This run uses the ASAP7 PDK with modified .lib files. The gates' delay, capacitance and power values were changed, so the results differ from those of the original ASAP7. The other PDK files (.lef, .gds, wire RC) are unchanged.

[src/rtl/deck_shuffler.sv]
// deck_shuffler
// Builds a 52-card deck in a small register store and deals it one card per
// request. After a shuffle request the deck is first loaded in order 0..51.
// With DECK_SHUFFLE_EN defined, a Fisher-Yates pass driven by a 16-bit Galois
// LFSR then permutes it. Without DECK_SHUFFLE_EN the deck goes straight from
// LOAD to READY and is dealt in order.
//
// Ports
//   clk           : single clock, all state changes on the rising edge
//   rst           : synchronous active-high reset, overrides every other input
//   shuffle_start : one-cycle request to rebuild the deck (accepted in IDLE/READY/EMPTY)
//   seed[15:0]    : LFSR seed sampled with shuffle_start (0 is replaced by 16'hACE1)
//   card_req      : one-cycle request for the next card (honoured in READY only)
//   busy          : high while loading or shuffling
//   ready         : high while cards are available
//   card_valid    : one-cycle pulse marking a freshly dealt card/rank/suit
//   card[5:0]     : dealt card index 0..51
//   rank[3:0]     : card%13+1
//   suit[1:0]     : card/13
//   cards_left    : 52 minus the number of cards dealt from the current deck
//   deck_empty    : high once all 52 cards are dealt
//
// Configuration macro: DECK_SHUFFLE_EN (enables the SHUFFLE state and swap datapath)

module deck_shuffler (
  input  logic        clk,
  input  logic        rst,
  input  logic        shuffle_start,
  input  logic [15:0] seed,
  input  logic        card_req,
  output logic        busy,
  output logic        ready,
  output logic        card_valid,
  output logic [5:0]  card,
  output logic [3:0]  rank,
  output logic [1:0]  suit,
  output logic [5:0]  cards_left,
  output logic        deck_empty
);

  localparam logic [2:0] IDLE    = 3'd0;
  localparam logic [2:0] LOAD    = 3'd1;
`ifdef DECK_SHUFFLE_EN
  localparam logic [2:0] SHUFFLE = 3'd2;
`endif
  localparam logic [2:0] READY   = 3'd3;
  localparam logic [2:0] EMPTY   = 3'd4;

  localparam logic [15:0] DEFAULT_SEED = 16'hACE1;
  localparam logic [5:0]  LAST_CARD    = 6'd51;

  logic [2:0]  state;
  logic [5:0]  ptr;
  logic [5:0]  idx;
  logic [15:0] lfsr;
  logic [5:0]  mem [0:51];

  logic        accept_start;
  logic        deal;
  logic [15:0] seed_eff;
  logic [5:0]  deal_card;
  logic [3:0]  deal_rank;
  logic [1:0]  deal_suit;
  logic [3:0]  deal_off;

`ifdef DECK_SHUFFLE_EN
  logic [1:0]  phase;
  logic [5:0]  jsel;
  logic [5:0]  tmp_i;
  logic [5:0]  tmp_j;
  logic [15:0] lfsr_next;
  logic [21:0] prod;
  logic [5:0]  idx_plus1;
`else
  logic        unused_lfsr;
`endif

  // Status outputs are pure decodes of the state and the deal pointer.
  assign busy       = (state == LOAD)
`ifdef DECK_SHUFFLE_EN
                      || (state == SHUFFLE)
`endif
                      ;
  assign ready      = (state == READY);
  assign deck_empty = (state == EMPTY);
  assign cards_left = 6'd52 - ptr;

  // A new deck may be requested whenever we are not already building one.
  // shuffle_start wins over card_req in READY, so a simultaneous pair deals nothing.
  assign accept_start = shuffle_start &&
                        ((state == IDLE) || (state == READY) || (state == EMPTY));
  assign deal         = card_req && !shuffle_start && (state == READY);
  assign seed_eff     = (seed == 16'd0) ? DEFAULT_SEED : seed;
  assign deal_card    = mem[ptr];

`ifdef DECK_SHUFFLE_EN
  // Galois LFSR stepping right; the mask is applied when a 1 falls out.
  assign lfsr_next = {1'b0, lfsr[15:1]} ^ (lfsr[0] ? 16'hB400 : 16'h0000);
  // Scaling the 16-bit LFSR by (i+1) and keeping the top 6 bits gives 0 <= j <= i.
  assign idx_plus1 = idx + 6'd1;
  assign prod      = {6'd0, lfsr} * {16'd0, idx_plus1};
`else
  assign unused_lfsr = ^lfsr;
`endif

  // Rank and suit come from a compare ladder instead of a divider, since
  // the card index never exceeds 51.
  always_comb begin
    deal_suit = 2'd0;
    deal_off  = deal_card[3:0];
    if (deal_card >= 6'd39) begin
      deal_suit = 2'd3;
      deal_off  = 4'(deal_card - 6'd39);
    end else if (deal_card >= 6'd26) begin
      deal_suit = 2'd2;
      deal_off  = 4'(deal_card - 6'd26);
    end else if (deal_card >= 6'd13) begin
      deal_suit = 2'd1;
      deal_off  = 4'(deal_card - 6'd13);
    end
    deal_rank = deal_off + 4'd1;
  end

  // Main control: state sequencing, LFSR, deal pointer and the registered card outputs.
  // LOAD reuses idx as its fill counter. It leaves idx at 51, which is exactly
  // the first Fisher-Yates position, so SHUFFLE counts the same register down.
  always_ff @(posedge clk) begin
    if (rst) begin
      state      <= IDLE;
      ptr        <= 6'd0;
      idx        <= 6'd0;
      lfsr       <= DEFAULT_SEED;
      card       <= 6'd0;
      rank       <= 4'd0;
      suit       <= 2'd0;
      card_valid <= 1'b0;
`ifdef DECK_SHUFFLE_EN
      phase      <= 2'd0;
      jsel       <= 6'd0;
      tmp_i      <= 6'd0;
      tmp_j      <= 6'd0;
`endif
    end else begin
      card_valid <= 1'b0;
      if (accept_start) begin
        state <= LOAD;
        lfsr  <= seed_eff;
        ptr   <= 6'd0;
        idx   <= 6'd0;
      end else begin
        case (state)
          LOAD: begin
            if (idx == LAST_CARD) begin
`ifdef DECK_SHUFFLE_EN
              state <= SHUFFLE;
              phase <= 2'd0;
`else
              state <= READY;
`endif
            end else begin
              idx <= idx + 6'd1;
            end
          end
`ifdef DECK_SHUFFLE_EN
          SHUFFLE: begin
            case (phase)
              2'd0: begin
                jsel  <= prod[21:16];
                phase <= 2'd1;
              end
              2'd1: begin
                tmp_i <= mem[idx];
                tmp_j <= mem[jsel];
                phase <= 2'd2;
              end
              default: begin
                lfsr  <= lfsr_next;
                phase <= 2'd0;
                if (idx == 6'd1) begin
                  state <= READY;
                end else begin
                  idx <= idx - 6'd1;
                end
              end
            endcase
          end
`endif
          READY: begin
            if (deal) begin
              card       <= deal_card;
              rank       <= deal_rank;
              suit       <= deal_suit;
              card_valid <= 1'b1;
              ptr        <= ptr + 6'd1;
              if (ptr == LAST_CARD) begin
                state <= EMPTY;
              end
            end
          end
          default: ;
        endcase
      end
    end
  end

  // Deck store. It is not reset; every deck starts from a full LOAD pass.
  // During the swap phase both writes land on the same edge, and j == i
  // writes the same value twice.
  always_ff @(posedge clk) begin
    if (!rst) begin
      if (state == LOAD) begin
        mem[idx] <= idx;
      end
`ifdef DECK_SHUFFLE_EN
      else if ((state == SHUFFLE) && (phase == 2'd2)) begin
        mem[idx]  <= tmp_j;
        mem[jsel] <= tmp_i;
      end
`endif
    end
  end

endmodule

[config.mk]
export PLATFORM = asap7
export DESIGN_NAME = deck_shuffler
export DESIGN_NICKNAME = d
export VERILOG_FILES = /design/src/rtl/deck_shuffler.sv
export SDC_FILE = /design/constraint.sdc
export NUM_CORES = 1
export LEC_CHECK = 0
export ABC_AREA = 1
export BUFFER_PORTS_ARGS = -buffer_cell BUFx2_ASAP7_75t_R
export CAP_MARGIN = 20
export CORE_ASPECT_RATIO = 0.9
export CORE_MARGIN = 1
export CORE_UTILIZATION = 45
export CORNER = TC
export DETAILED_ROUTE_END_ITERATION = 8
export GPL_ROUTABILITY_DRIVEN = 0
export PLACE_DENSITY = 0.61
export SYNTH_ARGS = -nofsm -noshare
export SYNTH_HDL_FRONTEND = slang
export SYNTH_SLANG_ARGS = --single-unit
export TC_NLDM_LIB_FILES = /design/modified/asap7sc7p5t_AO_RVT_TT_nldm_211120.lib /design/modified/asap7sc7p5t_INVBUF_RVT_TT_nldm_220122.lib /design/modified/asap7sc7p5t_OA_RVT_TT_nldm_211120.lib /design/modified/asap7sc7p5t_SIMPLE_RVT_TT_nldm_211120.lib /design/modified/asap7sc7p5t_SEQ_RVT_TT_nldm_220123.lib
[constraint.sdc]
# times in ps, capacitances in fF
create_clock -name clk -period 690 [get_ports clk]
set_input_delay 34.5 -clock clk [delete_from_list [all_inputs] [get_ports clk]]
set_output_delay 34.5 -clock clk [all_outputs]
set_load 10 [all_outputs]
[asap7_excerpts/config.mk]
# Some lines of asap7/config.mk
# The design's config.mk overrides what is set with ?=.
export DONT_USE_CELLS          = *x1p*_ASAP7* *xp*_ASAP7*
export DONT_USE_CELLS          += SDF* ICG*
export MIN_ROUTING_LAYER       ?= M2
export MIN_CLK_ROUTING_LAYER   ?= M4
export MAX_ROUTING_LAYER       ?= M7
[asap7_excerpts/tech.lef]
# Some lines of asap7/lef/asap7_tech_1x_201209.lef
LAYER M2
  TYPE ROUTING ;
  DIRECTION HORIZONTAL ;
  WIDTH 0.018 ;
  PITCH 0.045 0.036 ;
END M2
LAYER M3
  TYPE ROUTING ;
  DIRECTION VERTICAL ;
  PITCH 0.036 ;
  WIDTH 0.018 ;
END M3
LAYER M4
  TYPE ROUTING ;
  DIRECTION HORIZONTAL ;
  PITCH 0.048 ;
  WIDTH 0.024 ;
END M4
LAYER M5
  TYPE ROUTING ;
  DIRECTION VERTICAL ;
  PITCH 0.048 ;
  WIDTH 0.024 ;
END M5
LAYER M6
  TYPE ROUTING ;
  DIRECTION HORIZONTAL ;
  PITCH 0.064 ;
  WIDTH 0.032 ;
END M6
LAYER M7
  TYPE ROUTING ;
  DIRECTION VERTICAL ;
  PITCH 0.064 ;
  WIDTH 0.032 ;
  TYPE ROUTING ;
  DIRECTION VERTICAL ;
END M7
# Some lines of asap7/lef/asap7sc7p5t_28_R_1x_220121a.lef
SITE asap7sc7p5t
  CLASS CORE ;
  SIZE 0.054 BY 0.270 ;
END asap7sc7p5t
[asap7_excerpts/setRC.tcl]
# Some lines of asap7/setRC.tcl
# kohm/um and fF/um, for estimates until the routed wires are extracted.
set_layer_rc -layer M2 -resistance 4.62311E-02 -capacitance 1.84542E-01
set_layer_rc -layer M3 -resistance 3.63251E-02 -capacitance 1.53955E-01
set_layer_rc -layer M4 -resistance 2.03083E-02 -capacitance 1.89434E-01
set_layer_rc -layer M5 -resistance 1.93005E-02 -capacitance 1.71593E-01
set_layer_rc -layer M6 -resistance 1.18619E-02 -capacitance 1.76146E-01
set_layer_rc -layer M7 -resistance 1.25311E-02 -capacitance 1.47030E-01
set_wire_rc -signal -resistance 3.23151E-02 -capacitance 1.73323E-01
set_wire_rc -clock -resistance 5.13971E-02 -capacitance 1.44549E-01
[asap7_excerpts/modified/cells.lib]
/* modified .lib (not the original values) */
/* An excerpt, not the whole library; the values are the modified ones that the flow read. It holds,
   for a selection of cell families, the type with the most total area after synthesis (run 1). It
   also covers part of the worst setup path after layout (run 1). Some of that path's arcs have
   their delay table, with only the index points near the path's slews and loads. Where several
   tables fit an arc's edges, the slowest sets its delay; tables that set no delay on this path are
   left out. The other tables are samples, cut to their first index points. All files have the units
   and conditions of the first. Other cells, attributes and tables are omitted. */
/* /design/modified/asap7sc7p5t_AO_RVT_TT_nldm_211120.lib (modified) */
library (asap7sc7p5t_AO_RVT_TT_nldm_211120) {
  delay_model : table_lookup;
  capacitive_load_unit (1,ff);
  leakage_power_unit : "1pW";
  time_unit : "1ps";
  voltage_unit : "1V";
  nom_voltage : 0.7;
  lu_table_template (delay_template_7x7_x1) {
    variable_1 : input_net_transition;
    variable_2 : total_output_net_capacitance;
  }
  cell (AO21x1_ASAP7_75t_R) {
    area : 0.08748;
    leakage_power () {
      value : 151.666;
    }
    pin (Y) {
      direction : output;
      function : "(A1 * A2) + (B)";
      max_capacitance : 46.08;
      timing () {
        related_pin : "A1";
        timing_sense : positive_unate;
        timing_type : combinational;
        cell_rise (delay_template_7x7_x1) {
          index_1 ("5, 10, 20");
          index_2 ("0.72, 1.44, 2.88");
          values ( \
            "11.4434, 13.6894, 17.7707", \
            "12.2038, 14.4487, 18.5263", \
            "13.6005, 15.8478, 19.9337" \
          );
        }
      }
    }
    pin (A1) {
      direction : input;
      capacitance : 0.628308;
    }
    pin (A2) {
      direction : input;
      capacitance : 0.644123;
    }
    pin (B) {
      direction : input;
      capacitance : 0.644933;
    }
  }
}
/* /design/modified/asap7sc7p5t_INVBUF_RVT_TT_nldm_220122.lib (modified) */
library (asap7sc7p5t_INVBUF_RVT_TT_nldm_211120) {
  lu_table_template (delay_template_7x7_x1) {
    variable_1 : input_net_transition;
    variable_2 : total_output_net_capacitance;
  }
  cell (BUFx2_ASAP7_75t_R) {
    area : 0.0729;
    leakage_power () {
      value : 175.99;
    }
    pin (Y) {
      direction : output;
      function : "A";
      max_capacitance : 92.16;
    }
    pin (A) {
      direction : input;
      capacitance : 0.571679;
    }
  }
  cell (BUFx6f_ASAP7_75t_R) {
    area : 0.1458;
    pin (Y) {
      direction : output;
      function : "A";
      max_capacitance : 184.32;
      timing () {
        related_pin : "A";
        timing_sense : positive_unate;
        timing_type : combinational;
        cell_fall (delay_template_7x7_x1) {
          index_1 ("40, 80, 160");
          index_2 ("92.16, 184.32");
          values ( \
            "44.715, 73.5135", \
            "49.7548, 78.5164", \
            "56.7813, 85.6214" \
          );
        }
      }
    }
    pin (A) {
      direction : input;
      capacitance : 1.28707;
    }
  }
  cell (INVx1_ASAP7_75t_R) {
    area : 0.04374;
    leakage_power () {
      value : 74.1803;
    }
    pin (Y) {
      direction : output;
      function : "!A";
      max_capacitance : 46.08;
      timing () {
        related_pin : "A";
        timing_sense : negative_unate;
        timing_type : combinational;
        cell_rise (delay_template_7x7_x1) {
          index_1 ("5, 10, 20");
          index_2 ("0.72, 1.44");
          values ( \
            "6.90715, 9.84125", \
            "8.69936, 11.6159", \
            "11.5932, 15.2686" \
          );
        }
      }
    }
    pin (A) {
      direction : input;
      capacitance : 0.650924;
    }
  }
}
/* /design/modified/asap7sc7p5t_OA_RVT_TT_nldm_211120.lib (modified) */
library (asap7sc7p5t_OA_RVT_TT_nldm_211120) {
  lu_table_template (delay_template_7x7_x1) {
    variable_1 : input_net_transition;
    variable_2 : total_output_net_capacitance;
  }
  power_lut_template (power_template_7x7_x1) {
    variable_1 : input_transition_time;
    variable_2 : total_output_net_capacitance;
  }
  cell (OAI21x1_ASAP7_75t_R) {
    area : 0.11664;
    leakage_power () {
      value : 179.309;
    }
    pin (Y) {
      direction : output;
      function : "(!A1 * !A2) + (!B)";
      max_capacitance : 46.08;
      timing () {
        related_pin : "A1";
        timing_sense : negative_unate;
        timing_type : combinational;
        cell_fall (delay_template_7x7_x1) {
          index_1 ("5, 10, 20");
          index_2 ("5.76, 11.52");
          values ( \
            "13.0725, 22.7228", \
            "13.803, 23.4613", \
            "15.2427, 24.9156" \
          );
        }
      }
      internal_power () {
        related_pin : "B";
        when : "(!A1 * A2)";
        rise_power (power_template_7x7_x1) {
          index_1 ("5, 10, 20");
          index_2 ("0.72, 1.44, 2.88");
          values ( \
            "0.183609, 0.185581, 0.188749", \
            "0.17826, 0.181832, 0.18313", \
            "0.175936, 0.17698, 0.181098" \
          );
        }
      }
    }
    pin (A1) {
      direction : input;
      capacitance : 1.31263;
    }
    pin (A2) {
      direction : input;
      capacitance : 1.12395;
    }
    pin (B) {
      direction : input;
      capacitance : 1.47581;
    }
  }
}
/* /design/modified/asap7sc7p5t_SIMPLE_RVT_TT_nldm_211120.lib (modified) */
library (asap7sc7p5t_SIMPLE_RVT_TT_nldm_211120) {
  lu_table_template (delay_template_7x7_x1) {
    variable_1 : input_net_transition;
    variable_2 : total_output_net_capacitance;
  }
  power_lut_template (power_template_7x7_x1) {
    variable_1 : input_transition_time;
    variable_2 : total_output_net_capacitance;
  }
  cell (AND2x2_ASAP7_75t_R) {
    area : 0.08748;
    leakage_power () {
      value : 164.765;
    }
    pin (Y) {
      direction : output;
      function : "(A * B)";
      max_capacitance : 92.16;
      timing () {
        related_pin : "A";
        timing_sense : positive_unate;
        timing_type : combinational;
        cell_rise (delay_template_7x7_x1) {
          index_1 ("5, 10");
          index_2 ("1.44, 2.88, 5.76");
          values ( \
            "15.3048, 18.127, 23.0304", \
            "16.2589, 19.0726, 23.9947" \
          );
        }
      }
    }
    pin (A) {
      direction : input;
      capacitance : 0.599324;
    }
    pin (B) {
      direction : input;
      capacitance : 0.652639;
    }
  }
  cell (NAND2x1_ASAP7_75t_R) {
    area : 0.08748;
    leakage_power () {
      value : 126.817;
    }
    pin (Y) {
      direction : output;
      function : "(!A) + (!B)";
      max_capacitance : 46.08;
      timing () {
        related_pin : "B";
        timing_sense : negative_unate;
        timing_type : combinational;
        cell_rise (delay_template_7x7_x1) {
          index_1 ("20, 40, 80");
          index_2 ("2.88, 5.76");
          values ( \
            "13.3644, 20.1487", \
            "17.6329, 24.6716", \
            "24.0047, 32.9707" \
          );
        }
      }
    }
    pin (A) {
      direction : input;
      capacitance : 0.861459;
    }
    pin (B) {
      direction : input;
      capacitance : 0.861588;
    }
  }
  cell (NOR2x1_ASAP7_75t_R) {
    area : 0.08748;
    leakage_power () {
      value : 73.8565;
    }
    pin (Y) {
      direction : output;
      function : "(!A * !B)";
      max_capacitance : 46.08;
      internal_power () {
        related_pin : "B";
        rise_power (power_template_7x7_x1) {
          index_1 ("5, 10, 20");
          index_2 ("0.72, 1.44");
          values ( \
            "0.148253, 0.151158", \
            "0.143552, 0.148023", \
            "0.140325, 0.142708" \
          );
        }
      }
    }
    pin (A) {
      direction : input;
      capacitance : 0.961306;
    }
    pin (B) {
      direction : input;
      capacitance : 0.976493;
    }
  }
  cell (NOR3x1_ASAP7_75t_R) {
    area : 0.16038;
    pin (Y) {
      direction : output;
      function : "(!A * !B * !C)";
      max_capacitance : 46.08;
      timing () {
        related_pin : "A";
        timing_sense : negative_unate;
        timing_type : combinational;
        cell_rise (delay_template_7x7_x1) {
          index_1 ("10, 20, 40");
          index_2 ("0.72, 1.44, 2.88, 5.76");
          values ( \
            "5.67545, 7.33358, 10.4442, 16.613", \
            "6.96973, 8.87657, 12.0005, 18.2098", \
            "8.70863, 11.0776, 15.0618, 21.4815" \
          );
        }
      }
    }
    pin (A) {
      direction : input;
      capacitance : 1.26321;
    }
    pin (B) {
      direction : input;
      capacitance : 1.22708;
    }
    pin (C) {
      direction : input;
      capacitance : 1.18579;
    }
  }
  cell (OR4x1_ASAP7_75t_R) {
    area : 0.10206;
    leakage_power () {
      value : 112.81;
    }
    pin (Y) {
      direction : output;
      function : "(A) + (B) + (C) + (D)";
      max_capacitance : 46.08;
      timing () {
        related_pin : "A";
        timing_sense : positive_unate;
        timing_type : combinational;
        cell_rise (delay_template_7x7_x1) {
          index_1 ("5, 10, 20");
          index_2 ("0.72, 1.44, 2.88");
          values ( \
            "11.2021, 13.7466, 18.5797", \
            "12.6089, 15.1414, 19.9789", \
            "15.0282, 17.5622, 22.4061" \
          );
        }
      }
    }
    pin (A) {
      direction : input;
      capacitance : 0.679639;
    }
    pin (B) {
      direction : input;
      capacitance : 0.629115;
    }
    pin (C) {
      direction : input;
      capacitance : 0.624466;
    }
    pin (D) {
      direction : input;
      capacitance : 0.646644;
    }
  }
  cell (XOR2x1_ASAP7_75t_R) {
    area : 0.17496;
    pin (Y) {
      direction : output;
      function : "(A * !B) + (!A * B)";
      max_capacitance : 46.08;
      timing () {
        related_pin : "A";
        timing_sense : positive_unate;
        timing_type : combinational;
        when : "!B";
        cell_fall (delay_template_7x7_x1) {
          index_1 ("10, 20, 40");
          index_2 ("0.72, 1.44");
          values ( \
            "12.9909, 14.0707", \
            "14.3696, 15.4569", \
            "16.8888, 17.9768" \
          );
        }
      }
    }
    pin (A) {
      direction : input;
      capacitance : 1.44305;
    }
    pin (B) {
      direction : input;
      capacitance : 1.44645;
    }
  }
  cell (XOR2x2_ASAP7_75t_R) {
    area : 0.16038;
    leakage_power () {
      value : 260.832;
    }
    pin (Y) {
      direction : output;
      function : "(A * !B) + (!A * B)";
      max_capacitance : 92.16;
    }
    pin (A) {
      direction : input;
      capacitance : 0.874795;
    }
    pin (B) {
      direction : input;
      capacitance : 0.923429;
    }
  }
}
/* /design/modified/asap7sc7p5t_SEQ_RVT_TT_nldm_220123.lib (modified) */
library (asap7sc7p5t_SEQ_RVT_TT_nldm_220123) {
  lu_table_template (delay_template_7x7) {
    variable_1 : input_net_transition;
    variable_2 : total_output_net_capacitance;
  }
  power_lut_template (passive_power_template_7x1) {
    variable_1 : input_transition_time;
  }
  cell (DFFHQNx1_ASAP7_75t_R) {
    area : 0.2916;
    leakage_power () {
      value : 294.063;
    }
    pin (QN) {
      direction : output;
      function : "IQN";
      max_capacitance : 46.08;
    }
    pin (CLK) {
      direction : input;
      capacitance : 0.41302;
      internal_power () {
        when : "(!D * !QN)";
        fall_power (passive_power_template_7x1) {
          index_1 ("5, 10");
          values ( \
            "0.31561, 0.313723" \
          );
        }
      }
    }
    pin (D) {
      direction : input;
      capacitance : 0.486175;
    }
    ff (IQN,IQNN) {
      clocked_on : "CLK";
      next_state : "!D";
    }
  }
  cell (DFFHQNx3_ASAP7_75t_R) {
    area : 0.32076;
    pin (QN) {
      direction : output;
      function : "IQN";
      max_capacitance : 92.16;
      timing () {
        related_pin : "CLK";
        timing_sense : non_unate;
        timing_type : rising_edge;
        cell_fall (delay_template_7x7) {
          index_1 ("5, 10, 20");
          index_2 ("23.04, 46.08, 92.16");
          values ( \
            "64.7784, 82.191, 113.506", \
            "65.8194, 83.2428, 114.558", \
            "67.8144, 85.2384, 116.554" \
          );
        }
      }
    }
    pin (CLK) {
      direction : input;
      capacitance : 0.413478;
    }
    pin (D) {
      direction : input;
      capacitance : 0.486052;
    }
    ff (IQN,IQNN) {
      clocked_on : "CLK";
      next_state : "!D";
    }
  }
}
(results with the modified .lib)
* Word level (Yosys, flattened, before mapping)
Memories as Yosys holds them, arrays and structs flattened. A register that Yosys moved wholly into a read port is not among the register bits.
Cells that the tools add are included.
** Cells by class
- Multipliers :: 0
- Magnitude comparators :: 3
- Shifts and indexed selects :: 0
- Div/mod/pow operators :: 0
- Equality and inequality tests :: 11
- Reductions and logical operators :: 16
- Multiplexer cells :: 17
- Bitwise logic cells :: 3
- Add/sub/neg operators :: 7
** Operator list (count)
- adder 6 x 1 -> 6 bit, second input constant :: 2
- equality test 6 bit, second input constant :: 2
- two-way mux 4 bit :: 3
- two-way mux 6 bit :: 2
- two-way mux 3 bit :: 3
- != test 3 x 1 -> 1 bit, second input constant :: 3
- AND reduction 4 bit :: 2
- subtractor 4 bit, second input constant :: 2
- greater-or-equal comparator 6 x 4 -> 1 bit, second input constant :: 1
- greater-or-equal comparator 6 x 5 -> 1 bit, second input constant :: 1
- greater-or-equal comparator 6 bit, second input constant :: 1
- two-way mux 1 bit :: 6
- != test 2 x 1 -> 1 bit, second input constant :: 3
- case mux 3 bit (2 select lines) :: 1
- subtractor 6 bit, first input constant :: 1
- adder 4 x 1 -> 4 bit, second input constant :: 1
- two-way mux 2 bit :: 2
- AND reduction 2 bit :: 2
- subtractor 4 x 3 -> 4 bit, second input constant :: 1
- equality test 3 x 1 -> 1 bit, second input constant :: 1
- equality test 3 x 2 -> 1 bit, second input constant :: 1
- equality test 3 bit, second input constant :: 1
- logical AND 1 bit :: 3
- logical NOT 3 bit :: 1
- other kinds (8) :: 11
** Storage, ports and cells
- Memories :: 1
- Flip-flop bits (word level) :: 28
- Latch bits :: 0
- RAM bits :: 312
- Bits in read-only memories :: 0
** Memory list
- mem :: depth 52, bits a word 6, rd ports 1, clocked after memory_dff 1, wr ports 1, line 56 : logic [5:0] mem [0:51];

* Depth between registers and ports, before layout
Gate-level depths: netlist (run 1).
- Depth after elaboration :: 6
- Depth in mapped cells :: 21
- Gate-level depth less buffers :: 19

* Worst setup path after synthesis (run 1)
Ideal clock, no wire load.
- Kind :: flip-flop to flip-flop
- From :: reg state[2]
- To :: reg with a tool-made name
- Setup time :: 3.0 ps
- Path buffers :: 0
- Path slack :: 453.5 ps
- Period minus slack after synthesis :: 236.5 ps
- Arrival :: 233.5 ps
- Stages on the path, launching flop included :: 13
- Cells stage by stage :: DFFHQNx1 INVx1 NOR2x1 INVx1 NOR2x1 INVx1 NOR2x1 INVx2 OR4x1 NOR2x1 INVx1 OA21x2 OA21x2
** RTL lines
- start, declared :: line 52 : logic [2:0] state;
- start signal, assigned :: line 129 : state <= IDLE;
- start signal, assigned :: line 146 : state <= LOAD;
- start signal, assigned :: line 158 : state <= READY;

* The excerpt's cells in the synthesized netlist (run 1)
** Cells by type
- DFFHQNx1 :: count 346, total area 100.894 um^2
- NOR2x1 :: count 419, total area 36.654 um^2
- OAI21x1 :: count 161, total area 18.779 um^2
- NAND2x1 :: count 184, total area 16.096 um^2
- INVx1 :: count 172, total area 7.523 um^2
- AO21x1 :: count 77, total area 6.736 um^2
- AND2x2 :: count 51, total area 4.461 um^2
- NOR3x1 :: count 27, total area 4.330 um^2
- BUFx2 :: count 34, total area 2.479 um^2
- XOR2x2 :: count 10, total area 1.604 um^2
- BUFx6f :: count 10, total area 1.458 um^2
- OR4x1 :: count 3, total area 0.306 um^2
- XOR2x1 :: count 1, total area 0.175 um^2
- types not in the excerpt (16) :: count 184, total area 20.660 um^2
- all cells :: count 1679, total area 222.155 um^2

* Slew, load and delay along the final worst setup path (run 1)
Extracted parasitics: loads include the wires, and delays are computed at the effective capacitance, not at the whole load.
** Launch
- Kind :: flip-flop to flip-flop
- Clock arrival at the launching flip-flop :: 48.6 ps
** Arc by arc
- DFFHQNx3 :: timing arc CLK->QN, edges rise->fall, input wire delay 0.0 ps, slew at the input 9.7 ps, load capacitance 37.28 fF, arc delay 70.7 ps, output arrival 119.3 ps
- BUFx6f :: timing arc A->Y, edges fall->fall, input wire delay 6.0 ps, slew at the input 77.7 ps, load capacitance 111.78 fF, arc delay 25.5 ps, output arrival 150.9 ps
- OA211x2 :: timing arc A2->Y, edges fall->fall, input wire delay 91.9 ps, slew at the input 286.8 ps, load capacitance 1.49 fF, arc delay 50.7 ps, output arrival 293.4 ps
- NOR3x1 :: timing arc A->Y, edges fall->rise, input wire delay 0.2 ps, slew at the input 13.3 ps, load capacitance 2.01 fF, arc delay 8.9 ps, output arrival 302.5 ps
- NOR3x1 :: timing arc A->Y, edges rise->fall, input wire delay 0.4 ps, slew at the input 15.6 ps, load capacitance 1.06 fF, arc delay 7.1 ps, output arrival 310.0 ps
- NOR2x1 :: timing arc B->Y, edges fall->rise, input wire delay 0.1 ps, slew at the input 21.4 ps, load capacitance 2.52 fF, arc delay 10.9 ps, output arrival 321.0 ps
- OAI21x1 :: timing arc A1->Y, edges rise->fall, input wire delay 0.7 ps, slew at the input 15.7 ps, load capacitance 7.83 fF, arc delay 17.5 ps, output arrival 339.2 ps
- NAND2x1 :: timing arc B->Y, edges fall->rise, input wire delay 1.0 ps, slew at the input 33.5 ps, load capacitance 4.18 fF, arc delay 19.2 ps, output arrival 359.4 ps
- NOR2x2 :: timing arc A->Y, edges rise->fall, input wire delay 0.4 ps, slew at the input 27.9 ps, load capacitance 3.41 fF, arc delay 10.5 ps, output arrival 370.3 ps
- NOR2x2 :: timing arc B->Y, edges fall->rise, input wire delay 0.3 ps, slew at the input 11.3 ps, load capacitance 5.86 fF, arc delay 10.2 ps, output arrival 380.8 ps
- OAI21x1 :: timing arc B->Y, edges rise->fall, input wire delay 0.5 ps, slew at the input 17.1 ps, load capacitance 1.84 fF, arc delay 9.0 ps, output arrival 390.2 ps
- XOR2x2 :: timing arc A->Y, edges fall->rise, input wire delay 0.1 ps, slew at the input 10.7 ps, load capacitance 4.12 fF, arc delay 21.7 ps, output arrival 412.1 ps
- OAI21x1 :: timing arc B->Y, edges rise->fall, input wire delay 0.5 ps, slew at the input 13.8 ps, load capacitance 4.06 fF, arc delay 12.1 ps, output arrival 424.6 ps
- XOR2x1 :: timing arc A->Y, edges fall->fall, input wire delay 0.3 ps, slew at the input 18.6 ps, load capacitance 0.91 fF, arc delay 14.4 ps, output arrival 439.3 ps
- OA21x2 :: timing arc A1->Y, edges fall->fall, input wire delay 0.1 ps, slew at the input 7.5 ps, load capacitance 0.55 fF, arc delay 13.2 ps, output arrival 452.6 ps
** End of the path
- Arrival :: 452.6 ps
- Required time :: 734.8 ps
- Path slack :: 282.2 ps

(results with the modified .lib)
==> parameters.txt, run 1 <==
Parameter                              Value

Global route
  GR Overflow Total ... 0
  Maximum number of pins on one net before global-route repair ... approximately 110
  Wire length of the first global-routing pass ... 6340 um
  M2 track demand over resource ... 22.6%
  Most used routing layer in global routing ... M2
  M3 usage ... 16.2%
  M4 Track Usage GR ... 1.18%
  Global router's overall resource usage ... 8.42%
  Number of global-route vias before repair ... 11700

Cells and area
  Number of diodes added for antenna fixing ... 0
  Area growth from synthesis to final layout ... 3.43%
  Area used by multi-input combinational logic ... around 110 sq um
  Number of filler cells placed in the layout ... 2431
  Proportion of layout cells with a drive suffix above 1 ... 13.5%
  Register area ... roughly 100 sq um
  Number of nets in the final layout ... between 1500 and 2000
  Top library cells by usage in the layout, fill and taps aside ... NOR2x1_ASAP7_75t_R, DFFHQNx1_ASAP7_75t_R, NAND2x1_ASAP7_75t_R
  Most frequent standard cell in the layout excluding fill and tap cells ... NOR2x1_ASAP7_75t_R

Routing
  Drt first-iter violations ... 216
  Drt pass-1 iters ... 4
  Number of DRC violations after detailed routing ... 0
  Count of antenna-violating nets left after detailed routing ... 0
  Routed vias/inst ... roughly 7.0
  Detailed-route via count ... approximately 13000
  Average wire per standard cell ... 2.24 um
  Routed wire length ... ~4100 um

Floorplan
  Die area ... 587 sq um
  I/O pin cnt ... 42
  Core Footprint ... roughly 500 sq um
  Number of rows in the core area ... slightly below 80
  Die Span Y ... around 23 um
  Effective utilization at floorplan ... 45.7%
  Width of the chip ... around 25 um

Synth
  Total standard cell area after synthesis ... 222 sq um
  Cells after synthesis ... between 1500 and 2000
  Syn avg cell area ... 0.132 sq um
  Yosys Warn Count ... 1
  Share of the yosys chip area belonging to registers ... 45.4%
  Area leader, netlist ... DFFHQNx1_ASAP7_75t_R
  Register bit count reported by yosys ... 346
  Top-area cell type share of the netlist area ... 45.4%
  Post-synthesis net count ... 1699
  Cell types occupying the most area after synthesis ... DFFHQNx1_ASAP7_75t_R, NOR2x1_ASAP7_75t_R, OAI21x1_ASAP7_75t_R, NAND2x1_ASAP7_75t_R, INVx1_ASAP7_75t_R
  Unique cell type count in the Yosys netlist ... 29

Setup path
  CP max stage delay ... 71 ps
  Critical path endpoint category ... flip-flop
  Data required time at the worst endpoint ... between 700 and 800 ps
  Startpoint class of the critical path ... flip-flop
  Critical path class ... flip-flop to flip-flop
  Crit path max fanout ... between 100 and 150
  Arrival time worst endpoint ... about 450 ps
  List of cells traversed by the critical path ... BUFx6f > OA211x2 > NOR3x1 > NOR3x1 > NOR2x1 > OAI21x1 > NAND2x1 > NOR2x2 > NOR2x2 > OAI21x1 > XOR2x2 > OAI21x1 > XOR2x1 > OA21x2
  CP most frequent cell ... OAI21x1_ASAP7_75t_R
  Critical path's slowest cell ... DFFHQNx3_ASAP7_75t_R

STA
  Final critical path time including I/O delays and setup ... 408 ps
  Slew margin rel. ... 7.11%
  Sum Neg Setup Slack ... 0 ps
  Smallest setup slack after layout ... approximately 280 ps
  Measured slew at the worst slew-check pin ... 297 ps
  Clock skew ... 6.50 ps
  Tcrit/Tclk final ... roughly three fifths
  Setup repair after global routing missed its margin ... no
  Final setup violation count ... 0
  Number of failing hold endpoints at the final stage ... 0
  Count of final max-slew check failures ... 0
  Top achievable clock speed ... 2.45 GHz

Run status
  Result of the run ... completed

Clock tree
  Clock tree from TritonCTS ... built
  Clock-pin slew reported for the worst setup and hold paths after clock tree synthesis ... slightly below 10 ps
  Sink Count ... 346
  Post-cts gate resize count ... 0
  Root buffer cell ... BUFx8_ASAP7_75t_R
  CTS Buffer Depth ... 3
  Clock network latency to the later pin of the worst-skew pair ... 50 ps
  Total clock buffers created by CTS ... 18
  Number of H-tree levels ... 1

Flow run
  Count of max-cap constraint violations ... 0

Min path
  Worst hold path class ... input pin to flip-flop

Pwr
  VDD IR max ... 1.40 mV
  Leakage power summed over all cells ... roughly 270 nW
  Power density cells ... 3070 mW/mm^2

Place
  PortBufs ... 25
  HPWL after DPL ... around 2700 um
  Post-placement worst setup slack ... 303 ps
-- sequential cells by signal, summed over array words and instances (netlist names), named ones only --
signal	flops
card	6
card_valid	1
idx	6
mem	312
ptr	6
rank	4
state	3
suit	2
-- power breakdown --
| part | switching, W | total (W) | leakage [nW] | internal (W) |
|---|---|---|---|---|
| combinational | 0.0000224 | 0.0000322 | 161 | 0.00000964 |
| sequential | 0.00000922 | 0.000352 | 94.8 | 0.000342 |
| clock | 0.000190 | 0.000322 | 13.5 | 0.000132 |
-- per-stage QoR --
stage	total power, W	hold slack, ps	utilization, %	instance area [sq um]	cells
floorplan	0.000385	27.3	-	222	1679
global placement	0.000391	28.1	45.8	223	1793
detailed placement	0.000391	28.0	45.8	223	1793
CTS	0.000714	0.291	47.3	230	1826
global route	0.000730	1.30	47.3	230	1826
finish	0.000706	3.81	47.3	230	1826
-- timing repair --
action | 4_1_cts | 5_1_grt
setup buffers | 0 | 0
endpoints found under the hold margin | 1 | 0
hold buffers | 1 | 0
-- metal layers --
metal / vias up / wire length (um)
M7: - / 0
M6: 0 / 0
M5: 0 / 66
M4: 55 / 166
M3: 309 / 1890
M2: 7101 / 1970
M1: 5239 / -
-- Yosys cell counts --
cell type             number
BUFx4f_ASAP7_75t_R         4
BUFx4_ASAP7_75t_R          1
AND4x1_ASAP7_75t_R         4
INVx3_ASAP7_75t_R          3
NOR3x1_ASAP7_75t_R        27
NAND2x1_ASAP7_75t_R      184
INVx2_ASAP7_75t_R          5
INVx1_ASAP7_75t_R        172
AND2x2_ASAP7_75t_R        51
DFFHQNx1_ASAP7_75t_R     346
NOR2x2_ASAP7_75t_R         2
XOR2x1_ASAP7_75t_R         1
OA21x2_ASAP7_75t_R        31
AOI21x1_ASAP7_75t_R       18
XOR2x2_ASAP7_75t_R        10
OAI21x1_ASAP7_75t_R      161
AND3x1_ASAP7_75t_R        16
OA211x2_ASAP7_75t_R       51
BUFx12f_ASAP7_75t_R        1
OAI22x1_ASAP7_75t_R        3
NOR2x1_ASAP7_75t_R       419
BUFx2_ASAP7_75t_R         34
XNOR2x2_ASAP7_75t_R        2
OR3x1_ASAP7_75t_R          1
BUFx6f_ASAP7_75t_R        10
OR4x1_ASAP7_75t_R          3
AO21x1_ASAP7_75t_R        77
AOI211x1_ASAP7_75t_R      17
BUFx3_ASAP7_75t_R         25
-- final timing paths --
| check | to | from | slack [ps] | cells after the start |
|---|---|---|---|---|
| worst min-delay path | card_valid | rst | 4 | 3 |
| worst max register to register | rank[2] | flip-flop | 282 | 14 |
| worst min register to register | mem[47][0] | mem[47][0] | 28 | 1 |
| worst max-delay path | rank[2] | flip-flop | 282 | 14 |
-- worst max-delay path: cells and delay by family, from the launching register on --
family / cells / cell delay, ps
flops: 1 / 71
xor+xnor: 2 / 36
compound gates: 5 / 102
buf+inv: 1 / 26
simple gates: 6 / 67
-- kinds of logic after synthesis --
family	synth area share, %
AO/OA/AOI/OAI	18.1
XOR/XNOR	0.945
buffers and inverters	6.75
flip-flops	45.4
AND/OR/NAND/NOR	28.8
-- layout make-up --
type / count / share of cell area (%)
clock buffers: 24 / 2.75
inverters: 180 / 3.50
multi-input cells: 1078 / 46.3
clock inverters: 8 / 0.254
flip-flops and latches: 346 / 43.9
well taps: 154 / 1.95
repair buffers: 36 / 1.36
Power figures use the tool's default switching activity.
==> run 2: changes to the inputs <==
--- a/config.mk
+++ b/config.mk
@@ -5,7 +5,7 @@
 export SDC_FILE = /design/constraint.sdc
 export NUM_CORES = 1
 export LEC_CHECK = 0
-export ABC_AREA = 1
+export ABC_AREA = 0
 export BUFFER_PORTS_ARGS = -buffer_cell BUFx2_ASAP7_75t_R
 export CAP_MARGIN = 20
 export CORE_ASPECT_RATIO = 0.9
@@ -14,7 +14,7 @@
 export CORNER = TC
 export DETAILED_ROUTE_END_ITERATION = 8
 export GPL_ROUTABILITY_DRIVEN = 0
-export PLACE_DENSITY = 0.61
+export PLACE_DENSITY = 0.63
 export SYNTH_ARGS = -nofsm -noshare
 export SYNTH_HDL_FRONTEND = slang
 export SYNTH_SLANG_ARGS = --single-unit
==> constraint.sdc (replaced) <==
# times in ps, capacitances in fF
create_clock -name clk -period 365 [get_ports clk]
set_input_delay 18.25 -clock clk [delete_from_list [all_inputs] [get_ports clk]]
set_output_delay 18.25 -clock clk [all_outputs]
set_load 10 [all_outputs]
(results with the modified .lib)
==> run 2 against run 1 <==
  * Cell count decreased by 3.1%
  * Worst hold slack improved by 2.6 ps
  * Critical path depth fell by 2
  * Sequential share of layout area up 1.6 points
  * Clock skew down 1.2 ps
  * Power up 78%
  * Die area decreased by 3.3%
  * Non-clock buffer count increased by 24
  * Count of clock-buffer cells in the layout down 3
  * Critical endpoint is now rank[1]
==> parameters.txt, run 2 <==
Parameter                              Value

Run status
  Result of the run ... completed

Synth
  Most common cell in the netlist ... DFFHQNx1_ASAP7_75t_R
  Total standard cell area after synthesis ... 214 sq um
  Syn avg cell area ... approximately 0.13 sq um
  Cell types occupying the most area after synthesis ... DFFHQNx1_ASAP7_75t_R, NAND2x1_ASAP7_75t_R, OA211x2_ASAP7_75t_R, NOR2x1_ASAP7_75t_R, AND2x2_ASAP7_75t_R
  Share of the yosys chip area belonging to registers ... 47.1%
  Ys flop type ... DFFHQNx1_ASAP7_75t_R
  Cells after synthesis ... between 1500 and 2000
  Post-synthesis net count ... 1641
  Register bit count reported by yosys ... 346
  Most common library cells after synthesis ... DFFHQNx1_ASAP7_75t_R, NAND2x1_ASAP7_75t_R, INVx1_ASAP7_75t_R
  Yosys Warn Count ... 1
  Unique cell type count in the Yosys netlist ... 40
  Area leader, netlist ... DFFHQNx1_ASAP7_75t_R
  Top-area cell type share of the netlist area ... between 40% and 50%
  Async set or reset register ratio after synthesis ... 0%

Cells and area
  Area growth from synthesis to final layout ... 3.57%
  Number of nets in the final layout ... between 1500 and 2000
  Largest register FFs ... ~310
  Design Area, Final ... ~220 sq um
  Proportion of layout cells with a drive suffix above 1 ... 25.4%
  Register with the most flip-flops ... mem
  Number of diodes added for antenna fixing ... 0
  Most frequent standard cell in the layout excluding fill and tap cells ... DFFHQNx1_ASAP7_75t_R
  Top library cells by usage in the layout, fill and taps aside ... DFFHQNx1_ASAP7_75t_R, NAND2x1_ASAP7_75t_R, INVx1_ASAP7_75t_R
  Number of filler cells placed in the layout ... roughly 2300

Setup path
  Critical path class ... flip-flop to flip-flop
  Critical path endpoint category ... flip-flop
  Arrival time worst endpoint ... 388 ps
  Data required time at the worst endpoint ... 410 ps
  Startpoint class of the critical path ... flip-flop
  Crit path max fanout ... 54

Pwr
  VDD IR max ... 2.53 mV
  Leakage power summed over all cells ... approximately 280 nW
  Power density cells ... 5660 mW/mm^2
  Post-route total power ... 0.00126 W

Global route
  Number of global-route vias before repair ... 11400
  GR Overflow Total ... 0
  Global router's overall resource usage ... 8.94%
  Maximum number of pins on one net before global-route repair ... 98
  Wire length of the first global-routing pass ... 6390 um

Floorplan
  Width of the chip ... 25.0 um
  Core Footprint ... 471 sq um
  Effective utilization at floorplan ... 45.5%
  I/O pin cnt ... 42
  Number of rows in the core area ... 76
  Die area ... ~570 sq um
  Die Span Y ... 22.7 um

STA
  Final setup violation count ... 0
  Sum Neg Setup Slack ... 0 ps
  Slew margin rel. ... about 55%
  Tcrit/Tclk final ... 93.8%
  Setup repair after global routing missed its margin ... no
  Number of failing hold endpoints at the final stage ... 0
  Count of final max-slew check failures ... 0
  Final critical path time including I/O delays and setup ... 342 ps
  Top achievable clock speed ... 2.92 GHz
  Clock skew ... roughly 5.3 ps
  Measured slew at the worst slew-check pin ... 145 ps

Clock tree
  Post-cts gate resize count ... 0
  Clock tree from TritonCTS ... built
  Post-CTS setup-driven buffer insertion count ... 0
  Clock network latency to the later pin of the worst-skew pair ... 48 ps
  Total of hold buffers inserted after clock tree synthesis ... 3
  Root buffer cell ... BUFx8_ASAP7_75t_R
  Sink Count ... about 350
  Total clock buffers created by CTS ... 17
  Number of H-tree levels ... 1
  CTS Buffer Depth ... 3
  Clock-pin slew reported for the worst setup and hold paths after clock tree synthesis ... 12 ps

Routing
  M4 routed wirelength ... 281 um
  Average wire per standard cell ... between 2 and 2.5 um
  Sum of M3 wire segment lengths after detailed routing ... 1910 um
  Drt first-iter violations ... 293
  Wire length on M2 ... 1980 um
  Count of antenna-violating nets left after detailed routing ... 0
  Detailed-route via count ... 13100
  Routed wire length ... 4230 um
  Routed vias/inst ... 7.38
  Number of DRC violations after detailed routing ... 0
  Drt pass-1 iters ... 4

Flow run
  Count of max-cap constraint violations ... 0

Min path
  Worst hold path class ... input pin to flip-flop

Place
  Cell area reported after detailed placement ... 215 sq um
  PortBufs ... 25
  HPWL after DPL ... 2900 um
[run 2: cell count changes after synthesis, sizes merged, moves of 37 or more]
cell / change
NAND2: +90
OR2: +37
OR3: +54
NOR2: -287
OAI21: -140
AND2: +64
OA211: +75
[run 2: report_power, final]
group	internal [W]	switching (W)
combinational	0.00000954	0.0000204
clock	0.000229	0.000352
sequential	0.000634	0.0000103
[run 2: through the flow]
step	hold WS, ps	instances	util (%)	setup WS [ps]
3_5_place_dp	28.4	1737	45.7	39.6
4_1_cts	3.47	1769	47.1	36.1
5_1_grt	6.77	1769	47.1	23.5
6_report	6.38	1769	47.1	22.6
3_3_place_gp	28.4	1737	45.7	40.1
2_1_floorplan	27.6	1621	-	86.2
[run 2: metal layers]
metal,up-vias,GRT usage [%],part of all wire [%]
M1,5224,-,-
M2,7235,24.6,47
M5,0,0.935,1.4
M3,550,16.7,45
M6,0,0,0
M4,47,1.36,6.6
M7,-,0,0
[run 2: layout make-up]
type | instances | area, sq um | share of cell area, %
Clock buffer | 21 | 5.72 | 2.58
Clock inverter | 8 | 0.612 | 0.276
Inverter | 185 | 8.18 | 3.69
Multi-Input combinational cell | 997 | 96.4 | 43.5
Sequential cell | 346 | 101 | 45.5
Tap cell | 152 | 4.43 | 2.00
Timing Repair Buffer | 60 | 5.54 | 2.50
[run 2: kinds of logic (layout without fill, tap and decap cells)]
logic type / count (synthesis) / count (layout) / synth area share (%)
xor+xnor: 12 / 12 / 0.912
simple gates: 667 / 667 / 27.5
buf+inv: 278 / 274 / 7.88
compound gates: 318 / 318 / 16.6
flops: 346 / 346 / 47.1
[run 2: worst max-delay path: stages (launching register included)]
cell and delay, ps:
DFFHQNx3_ASAP7_75t_R 57, BUFx10_ASAP7_75t_R 22, OA211x2_ASAP7_75t_R 30, OR3x1_ASAP7_75t_R 27, AO21x1_ASAP7_75t_R 20, OA211x2_ASAP7_75t_R 22, AO32x1_ASAP7_75t_R 25, BUFx3_ASAP7_75t_R 19
OR2x2_ASAP7_75t_R 23, AND3x1_ASAP7_75t_R 13, AO21x1_ASAP7_75t_R 14, OR3x1_ASAP7_75t_R 23, OA21x2_ASAP7_75t_R 14
[run 2: worst paths after layout]
kind	to	from	depth (start not counted)	slack [ps]
hold / removal	card_valid	rst	3	6
setup reg to reg	rank[1]	flip-flop	12	23
setup / recovery	rank[1]	flip-flop	12	23
hold reg to reg	mem[39][0]	mem[39][0]	1	28
